`src/rtl/blockrom_stream_if.sv`:
```
// Purpose: request/response stream bundle between an address master and blockrom_stream.
// Latency: none (wires only).
// Backpressure: req_ready from the ROM side, resp_ready from the consumer side.
// Ports: req_valid/req_ready/req_addr (request), resp_valid/resp_ready/resp_data/resp_err (response).
interface blockrom_stream_if #(
   parameter int DATA_WIDTH    = 8,
   parameter int ADDRESS_WIDTH = 3
);
   logic                     req_valid;
   logic                     req_ready;
   logic [ADDRESS_WIDTH-1:0] req_addr;
   logic                     resp_valid;
   logic                     resp_ready;
   logic [DATA_WIDTH-1:0]    resp_data;
   logic                     resp_err;

   // Address generator / data consumer side
   modport master (
      output req_valid, req_addr, resp_ready,
      input  req_ready, resp_valid, resp_data, resp_err
   );

   // ROM side
   modport slave (
      input  req_valid, req_addr, resp_ready,
      output req_ready, resp_valid, resp_data, resp_err
   );
endinterface

```
`src/rtl/blockrom_stream.sv`:
```
// Purpose: parametrised read-only ROM with pseudo-random contents behind a valid/ready stream.
// Latency: 1 cycle accept-to-resp_valid; 2 cycles when BLOCKROM_STREAM_OUTREG_EN is defined.
// Backpressure: req_ready = !resp_valid || resp_ready; the whole pipeline freezes while a response is held.
// Ports: clk, rst (async active-high), bus (blockrom_stream_if.slave):
//   req_valid/req_ready/req_addr in, resp_valid/resp_ready/resp_data/resp_err out.
// Optional macro BLOCKROM_STREAM_OUTREG_EN adds a read register ahead of the output register.
module blockrom_stream #(
   parameter int          DATA_WIDTH    = 8,
   parameter int          ADDRESS_WIDTH = 3,
   parameter int          DEPTH         = 2**ADDRESS_WIDTH,
   parameter logic [63:0] SEED          = 64'hF4B1CA8127865242
) (
   input  logic               clk,
   input  logic               rst,
   blockrom_stream_if.slave   bus
);

   // Contents: xorshift64 sequence from SEED, each state scrambled by a
   // multiply; word i takes the low DATA_WIDTH bits of state i times the constant.
   function automatic logic [DEPTH*DATA_WIDTH-1:0] gen_rom();
      logic [63:0]                j;
      logic [63:0]                p;
      logic [DEPTH*DATA_WIDTH-1:0] r;
      j = SEED;
      r = '0;
      for (int i = 0; i < DEPTH; i++) begin
         p = j * 64'h2545F4914F6CDD1D;
         r[i*DATA_WIDTH +: DATA_WIDTH] = p[DATA_WIDTH-1:0];
         j = j ^ (j >> 12);
         j = j ^ (j << 25);
         j = j ^ (j >> 27);
      end
      return r;
   endfunction

   localparam logic [DEPTH*DATA_WIDTH-1:0] ROM_BITS = gen_rom();

   logic                  en;
   logic                  acc;
   logic                  addr_err;
   logic [DATA_WIDTH-1:0] rom_word;
   logic [DATA_WIDTH-1:0] rd_dat;

   logic                  out_vld;
   logic [DATA_WIDTH-1:0] out_dat;
   logic                  out_err;

   assign en  = !out_vld || bus.resp_ready;
   assign acc = bus.req_valid && en;

   assign addr_err = (64'(bus.req_addr) >= 64'(DEPTH));

   // Select by match rather than by index so an out-of-range address never
   // touches the array; no entry matches and the word stays zero.
   always_comb begin
      rom_word = '0;
      for (int i = 0; i < DEPTH; i++) begin
         if (bus.req_addr == ADDRESS_WIDTH'(i)) begin
            rom_word = ROM_BITS[i*DATA_WIDTH +: DATA_WIDTH];
         end
      end
   end

   assign rd_dat = addr_err ? '0 : rom_word;

`ifdef BLOCKROM_STREAM_OUTREG_EN
   logic                  s1_vld;
   logic [DATA_WIDTH-1:0] s1_dat;
   logic                  s1_err;

   // Both stages share one enable so a held response freezes the read stage too.
   always_ff @(posedge clk or posedge rst) begin
      if (rst) begin
         s1_vld  <= 1'b0;
         s1_dat  <= '0;
         s1_err  <= 1'b0;
         out_vld <= 1'b0;
         out_dat <= '0;
         out_err <= 1'b0;
      end else if (en) begin
         s1_vld <= acc;
         if (acc) begin
            s1_dat <= rd_dat;
            s1_err <= addr_err;
         end
         out_vld <= s1_vld;
         if (s1_vld) begin
            out_dat <= s1_dat;
            out_err <= s1_err;
         end
      end
   end
`else
   // A bubble clears only the valid; data and err keep their last value.
   always_ff @(posedge clk or posedge rst) begin
      if (rst) begin
         out_vld <= 1'b0;
         out_dat <= '0;
         out_err <= 1'b0;
      end else if (en) begin
         out_vld <= acc;
         if (acc) begin
            out_dat <= rd_dat;
            out_err <= addr_err;
         end
      end
   end
`endif

   assign bus.req_ready  = en;
   assign bus.resp_valid = out_vld;
   assign bus.resp_data  = out_dat;
   assign bus.resp_err   = out_err;

endmodule

```
`src/flat_wrapper.sv`:
```
// flat-port wrapper written by rule: the top's interface ports become plain ports
module blockrom_stream_flat 
#(
   parameter int          DATA_WIDTH    = 8,
   parameter int          ADDRESS_WIDTH = 3,
   parameter int          DEPTH         = 2**ADDRESS_WIDTH,
   parameter logic [63:0] SEED          = 64'hF4B1CA8127865242
)
  (clk, rst, bus_req_valid, bus_req_addr, bus_resp_ready, bus_req_ready, bus_resp_valid, bus_resp_data, bus_resp_err);
  blockrom_stream_if #(.DATA_WIDTH(DATA_WIDTH), .ADDRESS_WIDTH(ADDRESS_WIDTH)) bus_i ();
  input  logic clk;
  input  logic rst;
  input wire logic [$bits(bus_i.req_valid)-1:0] bus_req_valid;
  input wire logic [$bits(bus_i.req_addr)-1:0] bus_req_addr;
  input wire logic [$bits(bus_i.resp_ready)-1:0] bus_resp_ready;
  output wire logic [$bits(bus_i.req_ready)-1:0] bus_req_ready;
  output wire logic [$bits(bus_i.resp_valid)-1:0] bus_resp_valid;
  output wire logic [$bits(bus_i.resp_data)-1:0] bus_resp_data;
  output wire logic [$bits(bus_i.resp_err)-1:0] bus_resp_err;
  assign bus_i.req_valid = bus_req_valid;
  assign bus_i.req_addr = bus_req_addr;
  assign bus_i.resp_ready = bus_resp_ready;
  assign bus_req_ready = bus_i.req_ready;
  assign bus_resp_valid = bus_i.resp_valid;
  assign bus_resp_data = bus_i.resp_data;
  assign bus_resp_err = bus_i.resp_err;
  blockrom_stream #(.DATA_WIDTH(DATA_WIDTH), .ADDRESS_WIDTH(ADDRESS_WIDTH), .DEPTH(DEPTH), .SEED(SEED)) u_core (.clk(clk), .rst(rst), .bus(bus_i));
endmodule
```
`config.mk`:
```
export PLATFORM = ihp-sg13g2
export DESIGN_NAME = blockrom_stream_flat
export DESIGN_NICKNAME = d
export VERILOG_FILES = /design/src/rtl/blockrom_stream_if.sv /design/src/rtl/blockrom_stream.sv /design/src/flat_wrapper.sv
export SDC_FILE = /design/constraint.sdc
export NUM_CORES = 1
export LEC_CHECK = 0
export ABC_AREA = 1
export BUFFER_PORTS_ARGS = -buffer_cell sg13g2_buf_4
export CORE_AREA = 25 25 88 91
export CTS_CLUSTER_SIZE = 5
export DETAILED_ROUTE_END_ITERATION = 6
export DIE_AREA = 0 0 113 116
export PLACE_DENSITY_LB_ADDON = 0.12
export RECOVER_POWER = 25
export SETUP_SLACK_MARGIN = 0.15
export SLEW_MARGIN = 10
export SYNTH_ARGS = -nofsm -noshare
export SYNTH_HDL_FRONTEND = slang
export SYNTH_SLANG_ARGS = --single-unit
```
`constraint.sdc`:
```
create_clock -name clk -period 1.4 [get_ports clk]
set_input_delay 0.07 -clock clk [delete_from_list [all_inputs] [get_ports clk]]
set_output_delay 0.07 -clock clk [all_outputs]
set_load 0.01 [all_outputs]
```
==> out/qor.txt, run 1 <==
Yosys warnings: 1
HP Class: input port to register
unrepaired setup endpoints after global routing: false
Setup Buffers After CTS: 0
routed length on Metal2: 1093 µm
launching point of the worst reg2reg path: u_core.bus.resp_valid
quantity of hold-fixing buffers added after cts: 0
die outline width: 113 µm
average via count per standard cell: 5.086
number of global-route vias before repair: 358
Achievable Freq: 1293 MHz
routed length on Metal4: 0 µm
Reg2Reg Depth: 5
Post-Syn Instances: 50
filler-free cell count of the finished design: 70
DP Cell Count: 66
Max FO, Critical Path: 8
max-capacitance violation count: 0
number of cell rows: 17
final hold slack: 0.09108 ns
Crit. End Element: register
flip-flop and latch count after synthesis: 9
Antenna Cells: 0
reg2reg setup slack: 0.63 ns
fraction of final layout cells with drive strength greater than 1: 31.43%
Clock Pin Slew Worst Setup and Hold Paths: 0.06 ns
Max IR drop VDD: 2.248 mV
critical path data required time: 1.43 ns
port bufs: 16
weighted congestion at the end of routability-driven global placement: 0.4658
number of setup violations in the final report: 0
synth cell count leaders: sg13g2_nand2_1, sg13g2_dfrbpq_1, sg13g2_o21ai_1
total wirelength of the detailed-routed design: 1678 µm
sequential fraction of the synthesis area: 55.99%
Detailed Routing Iterations Pass 1: 2
cell types occupying the most area after synthesis: sg13g2_dfrbpq_1, sg13g2_nand2_1, sg13g2_o21ai_1
area growth from synthesis to layout: 31.57%
initial core utilization: 19.64%
final count of pins violating max slew: 0
clock skew after layout: 0.007341 ns
total overflow reported by the global router: 0
Post-Synthesis Cell Area: 787.5 µm²
most instantiated flip-flop cell in the synthesis netlist: sg13g2_dfrbpq_1
average instance area after synthesis: 15.75 µm²
vias: 356
Core ar.: 0.004010 mm²
Metal3 routed wirelength: 584 µm
Resize count post-CTS: 0
max-fanout violation count: 0
worst-case hold path end point: u_core.bus.resp_data[5]
boundary pin count: 18
clock tree root buffer cell: sg13g2_buf_2
relative max-transition margin: 94.20%
most numerous cell in the Yosys netlist: sg13g2_nand2_1
cell area after placement: 0.001003 mm²
number of distinct standard cells referenced by the synthesized netlist: 14
antenna-violating nets left: 0
remaining design rule violation count: 0
total chip power: 0.0005892 W
Crit Path Category: register to register
Power Dens Cells: 568.7 mW/mm²
startpoint kind of the worst setup timing path: register
total CTS buffers: 3
largest net degree at the start of global routing: 9
result of the run: finished clean
clock latency at the later pin of the worst-skew pair: 0.16 ns
global-route wire length before repair: 2548 µm
overall global routing resource usage: 1.910%
average wire per standard cell: 23.97 µm
clock tree from TritonCTS: built
initial detailed-routing violation count: 26
sink count of the clock tree: 9
die boundary height: 116 µm
die area: 0.01311 mm²
H-Tree Level Count: 1
hold path depth: 2
Well-Tap Cells: 0
CP arrival: 0.80 ns
area share of the largest cell type after synthesis: 55.99%
end of the worst register-to-register path: u_core.bus.resp_data[2]
endpoints failing hold: 0
final net count: 78
area of all placed cells without fillers: 0.001036 mm²
number of nets in the synthesized netlist: 57
cell type with the highest aggregate area in the netlist: sg13g2_dfrbpq_1
worst min-delay path startpoint: bus_req_addr[0]
Slew @ Worst Pin: 0.1454 ns
antenna violations before repair: 0
share of the cycle needed by the critical path after routing: 55.22%
Setup Total Neg Slack: 0 ns
static power due to leakage: 189.7 nW
maximum clock path buffer count: 2
detailed-placement wirelength estimate: 1425 µm
minimum period implied by the final worst setup slack: 0.7731 ns
layer usage:
layer | GRT usage, % | up-vias | share of wire [%]
Metal1 | - | 204 | -
Metal2 | 5.731 | 152 | 65
Metal3 | 2.268 | 0 | 35
Metal4 | 0 | 0 | 0
Metal5 | 0 | - | 0
flip-flops by register name, indices dropped and copies added (netlist names):
signal	count
u_core.bus.resp_valid	1
u_core.bus.resp_data	8
report_power, final:
group          switching (W)  internal (W)
Clock              0.0000559     0.0000447
Sequential         0.0000122      0.000380
Combinational      0.0000443     0.0000523
Total               0.000112      0.000477
layout make-up:
class | instances | area (µm²)
repair buffers | 18 | 246.8
clock buffers | 3 | 27.22
tie cells | 1 | 7.258
flip-flops and latches | 9 | 440.9
fillers | 288 | 2974
multi-input cells | 32 | 270.3
clock inverters | 1 | 5.443
inverters | 6 | 38.10
worst max-delay path, stage by stage (launching register included):
cell and delay, ns:
sg13g2_dfrbpq_1 0.23, sg13g2_nand2_2 0.09, sg13g2_nand2_2 0.05, sg13g2_buf_1 0.15, sg13g2_nand2_1 0.08, sg13g2_o21ai_1 0.05
how the worst max path moves through the flow:
stage	endpoint	startpoint	slack, ns
floorplan	u_core.bus.resp_data[2]	u_core.bus.resp_valid	0.76
global placement	u_core.bus.resp_data[2]	u_core.bus.resp_valid	0.66
detailed placement	u_core.bus.resp_data[2]	u_core.bus.resp_valid	0.65
CTS	u_core.bus.resp_data[2]	u_core.bus.resp_valid	0.62
global route	u_core.bus.resp_data[2]	u_core.bus.resp_valid	0.53
finish	u_core.bus.resp_data[2]	u_core.bus.resp_valid	0.63
metrics by stage:
stage,worst slack (ns),utilization [%]
2_1_floorplan,0.7550,-
3_3_place_gp,0.6568,25.02
3_5_place_dp,0.6477,25.02
4_1_cts,0.6163,25.84
5_1_grt,0.5288,25.84
6_report,0.6269,25.84
placed cells by master, fill, tap and decap left out:
cell / count
sg13g2_a21oi_2: 1
sg13g2_inv_1: 6
sg13g2_a21oi_1: 3
sg13g2_o21ai_1: 7
sg13g2_nand2_1: 14
sg13g2_dlygate4sd2_1: 1
sg13g2_nor2b_1: 1
sg13g2_nand2_2: 2
sg13g2_buf_4: 15
sg13g2_buf_2: 3
sg13g2_tielo: 1
sg13g2_dfrbpq_1: 9
sg13g2_buf_1: 2
sg13g2_nand3_1: 2
sg13g2_inv_4: 1
sg13g2_nor2_1: 2
logic make-up after synthesis:
kind of cell           after synthesis  synth area share, %
buffers and inverters                8                8.756
other                                1               0.9217
and+or+nand+nor                     21                20.97
AOI/OAI and AO/OA                   11                13.36
DFF                                  9                55.99
No activity file was read; power rests on OpenSTA's default activity.
==> inputs of run 2 (changes only) <==
==> constraint.sdc (replaced) <==
create_clock -name clk -period 0.8 [get_ports clk]
set_input_delay 0.04 -clock clk [delete_from_list [all_inputs] [get_ports clk]]
set_output_delay 0.04 -clock clk [all_outputs]
set_load 0.01 [all_outputs]
==> out/qor.txt, run 2 (same netlist as run 1, synthesis figures left out) <==
result of the run: finished clean
remaining design rule violation count: 0 (unchanged)
Crit. End Element: register
detailed-placement wirelength estimate: 1484 µm (+4.2%)
clock skew after layout: 0.003630 ns (-0.003711 ns)
quantity of hold-fixing buffers added after cts: 0 (unchanged)
Crit Path Category: register to register
share of the cycle needed by the critical path after routing: 82.54% (+27 points)
number of global-route vias before repair: 394 (+10%)
initial detailed-routing violation count: 41 (+58%)
vias: 382 (+7.3%)
number of cell rows: 17 (unchanged)
endpoints failing hold: 0 (unchanged)
maximum clock path buffer count: 2 (unchanged)
Max IR drop VDD: 1.721 mV (-23%)
clock latency at the later pin of the worst-skew pair: 0.16 ns (about the same)
cell with the largest stage delay on the worst path: sg13g2_dfrbpq_2
die area: 0.01311 mm² (unchanged)
startpoint kind of the worst setup timing path: register
boundary pin count: 18 (unchanged)
setup slack of the critical path after layout: 0.1397 ns (-0.4872 ns)
max FFs per register: 8 (unchanged)
most frequent cells in the layout: sg13g2_buf_4, sg13g2_nand2_1, sg13g2_dfrbpq_1
number of setup violations in the final report: 0 (unchanged)
Clock Pin Slew Worst Setup and Hold Paths: 0.06 ns (about the same)
final net count: 83 (+6.4%)
max-capacitance violation count: 0 (unchanged)
clock tree from TritonCTS: built
global-route wire length before repair: 2743 µm (+7.7%)
max-fanout violation count: 0 (unchanged)
critical path data required time: 0.85 ns (-0.58 ns)
average wire per standard cell: 24.08 µm (+0.45%)
sink count of the clock tree: 9 (unchanged)
total CTS buffers: 3 (unchanged)
worst slack, placed: 0.1188 ns (-0.5289 ns)
Setup Total Neg Slack: 0 ns (unchanged)
hold path depth: 2 (unchanged)
Well-Tap Cells: 0 (unchanged)
weighted congestion at the end of routability-driven global placement: 0.4665 (+0.15%)
clock tree root buffer cell: sg13g2_buf_2
unrepaired setup endpoints after global routing: true
port bufs: 16 (unchanged)
static power due to leakage: 184.3 nW (-2.9%)
relative max-transition margin: 90.36% (-3.8 points)
overall global routing resource usage: 2.012% (+0.10 points)
Power Dens Cells: 947.7 mW/mm² (+67%)
total wirelength of the detailed-routed design: 1806 µm (+7.6%)
Achievable Freq: 1514 MHz (+17%)
worst-case hold path end point: u_core.bus.resp_data[5]
Max FO, Critical Path: 5 (-3)
antenna violations before repair: 0 (unchanged)
Antenna Cells: 0 (unchanged)
die boundary height: 116 µm (unchanged)
final count of pins violating max slew: 0 (unchanged)
most common cell after layout, fill and taps aside: sg13g2_buf_4
minimum period implied by the final worst setup slack: 0.6603 ns (-0.1128 ns)
CP arrival: 0.71 ns (-0.09 ns)
H-Tree Level Count: 1 (unchanged)
worst min-delay path startpoint: bus_req_addr[0]
fraction of final layout cells with drive strength greater than 1: 40.00% (+8.6 points)
initial core utilization: 19.64% (unchanged)
HP Class: input port to register
launching point of the worst reg2reg path: u_core.bus.resp_valid
area growth from synthesis to layout: 42.63%
average via count per standard cell: 5.093 (+0.15%)
reg2reg setup slack: 0.14 ns (-0.49 ns)
largest stage delay on the critical path: 0.21 ns (-0.02 ns)
crit-path cells: buf_8 > a21oi_2 > buf_1 > a21oi_1
total overflow reported by the global router: 0 (unchanged)
die outline width: 113 µm (unchanged)
end of the worst register-to-register path: u_core.bus.resp_data[4]
Slew @ Worst Pin: 0.2418 ns (+0.09641 ns)
Core ar.: 0.004010 mm² (unchanged)
Reg2Reg Depth: 4 (-1)
Detailed Routing Iterations Pass 1: 4 (+2)
antenna-violating nets left: 0 (unchanged)
largest net degree at the start of global routing: 9 (unchanged)
## run 2: changes by cell type in the layout (fill, tap and decap cells not counted), sizes merged
cell / before / now
buf: 20 / 25
## run 2: timing repair
item / 4_1_cts / 5_1_grt
resized for setup: 1 / 5
endpoints found under the setup margin: 5 / 8
setup buffers: 3 / 2
pin swaps: 1 / 3
## run 2: metal layers
metal   wire (µm)  global-route usage, %  vias to the layer above
Metal1          -                      -                      214
Metal2       1159                  5.872                      162
Metal3        625                  2.520                        6
Metal4         21                      0                        0
Metal5          0                      0                        -
## run 2: per-stage QoR
stage	instance area, µm²	utilization [%]	total power, W	cells	hold slack, ns
floorplan	787.5	-	0.0007627	50	0.1211
global placement	1022	25.48	0.0008812	66	0.2396
detailed placement	1022	25.48	0.0008798	66	0.2315
CTS	1081	26.97	0.001062	73	0.06064
global route	1123	28.01	0.001116	75	0.05459
finish	1123	28.01	0.001064	75	0.05899
## run 2: critical path: cells and delay by family (launching register included)
family | cells | cell delay (ns)
flops | 1 | 0.21
buf+inv | 2 | 0.18
compound gates | 2 | 0.17
## run 2: area by class of cell
cell class | count | area [µm²]
multi-input combinational | 32 | 284.9
fill | 289 | 2887
tie | 1 | 7.258
clock buffer | 3 | 27.22
clock inverter | 1 | 5.443
sequential | 9 | 442.7
timing repair buffer | 23 | 317.5
inverter | 6 | 38.10
## run 2: power breakdown
group          total [W]  switching, W  internal, W
logic           0.000195     0.0000857     0.000109
registers       0.000689     0.0000235     0.000665
clock network   0.000181      0.000102    0.0000784
## run 2: how the worst max path moves through the flow
stage	start	to	slack, ns	cells after the start
floorplan	u_core.bus.resp_valid	u_core.bus.resp_data[2]	0.16	5
global placement	u_core.bus.resp_valid	u_core.bus.resp_data[3]	0.16	4
detailed placement	u_core.bus.resp_valid	u_core.bus.resp_data[0]	0.12	5
CTS	u_core.bus.resp_valid	u_core.bus.resp_data[0]	0.16	5
global route	u_core.bus.resp_valid	u_core.bus.resp_data[4]	0.10	4
finish	u_core.bus.resp_valid	u_core.bus.resp_data[4]	0.14	4
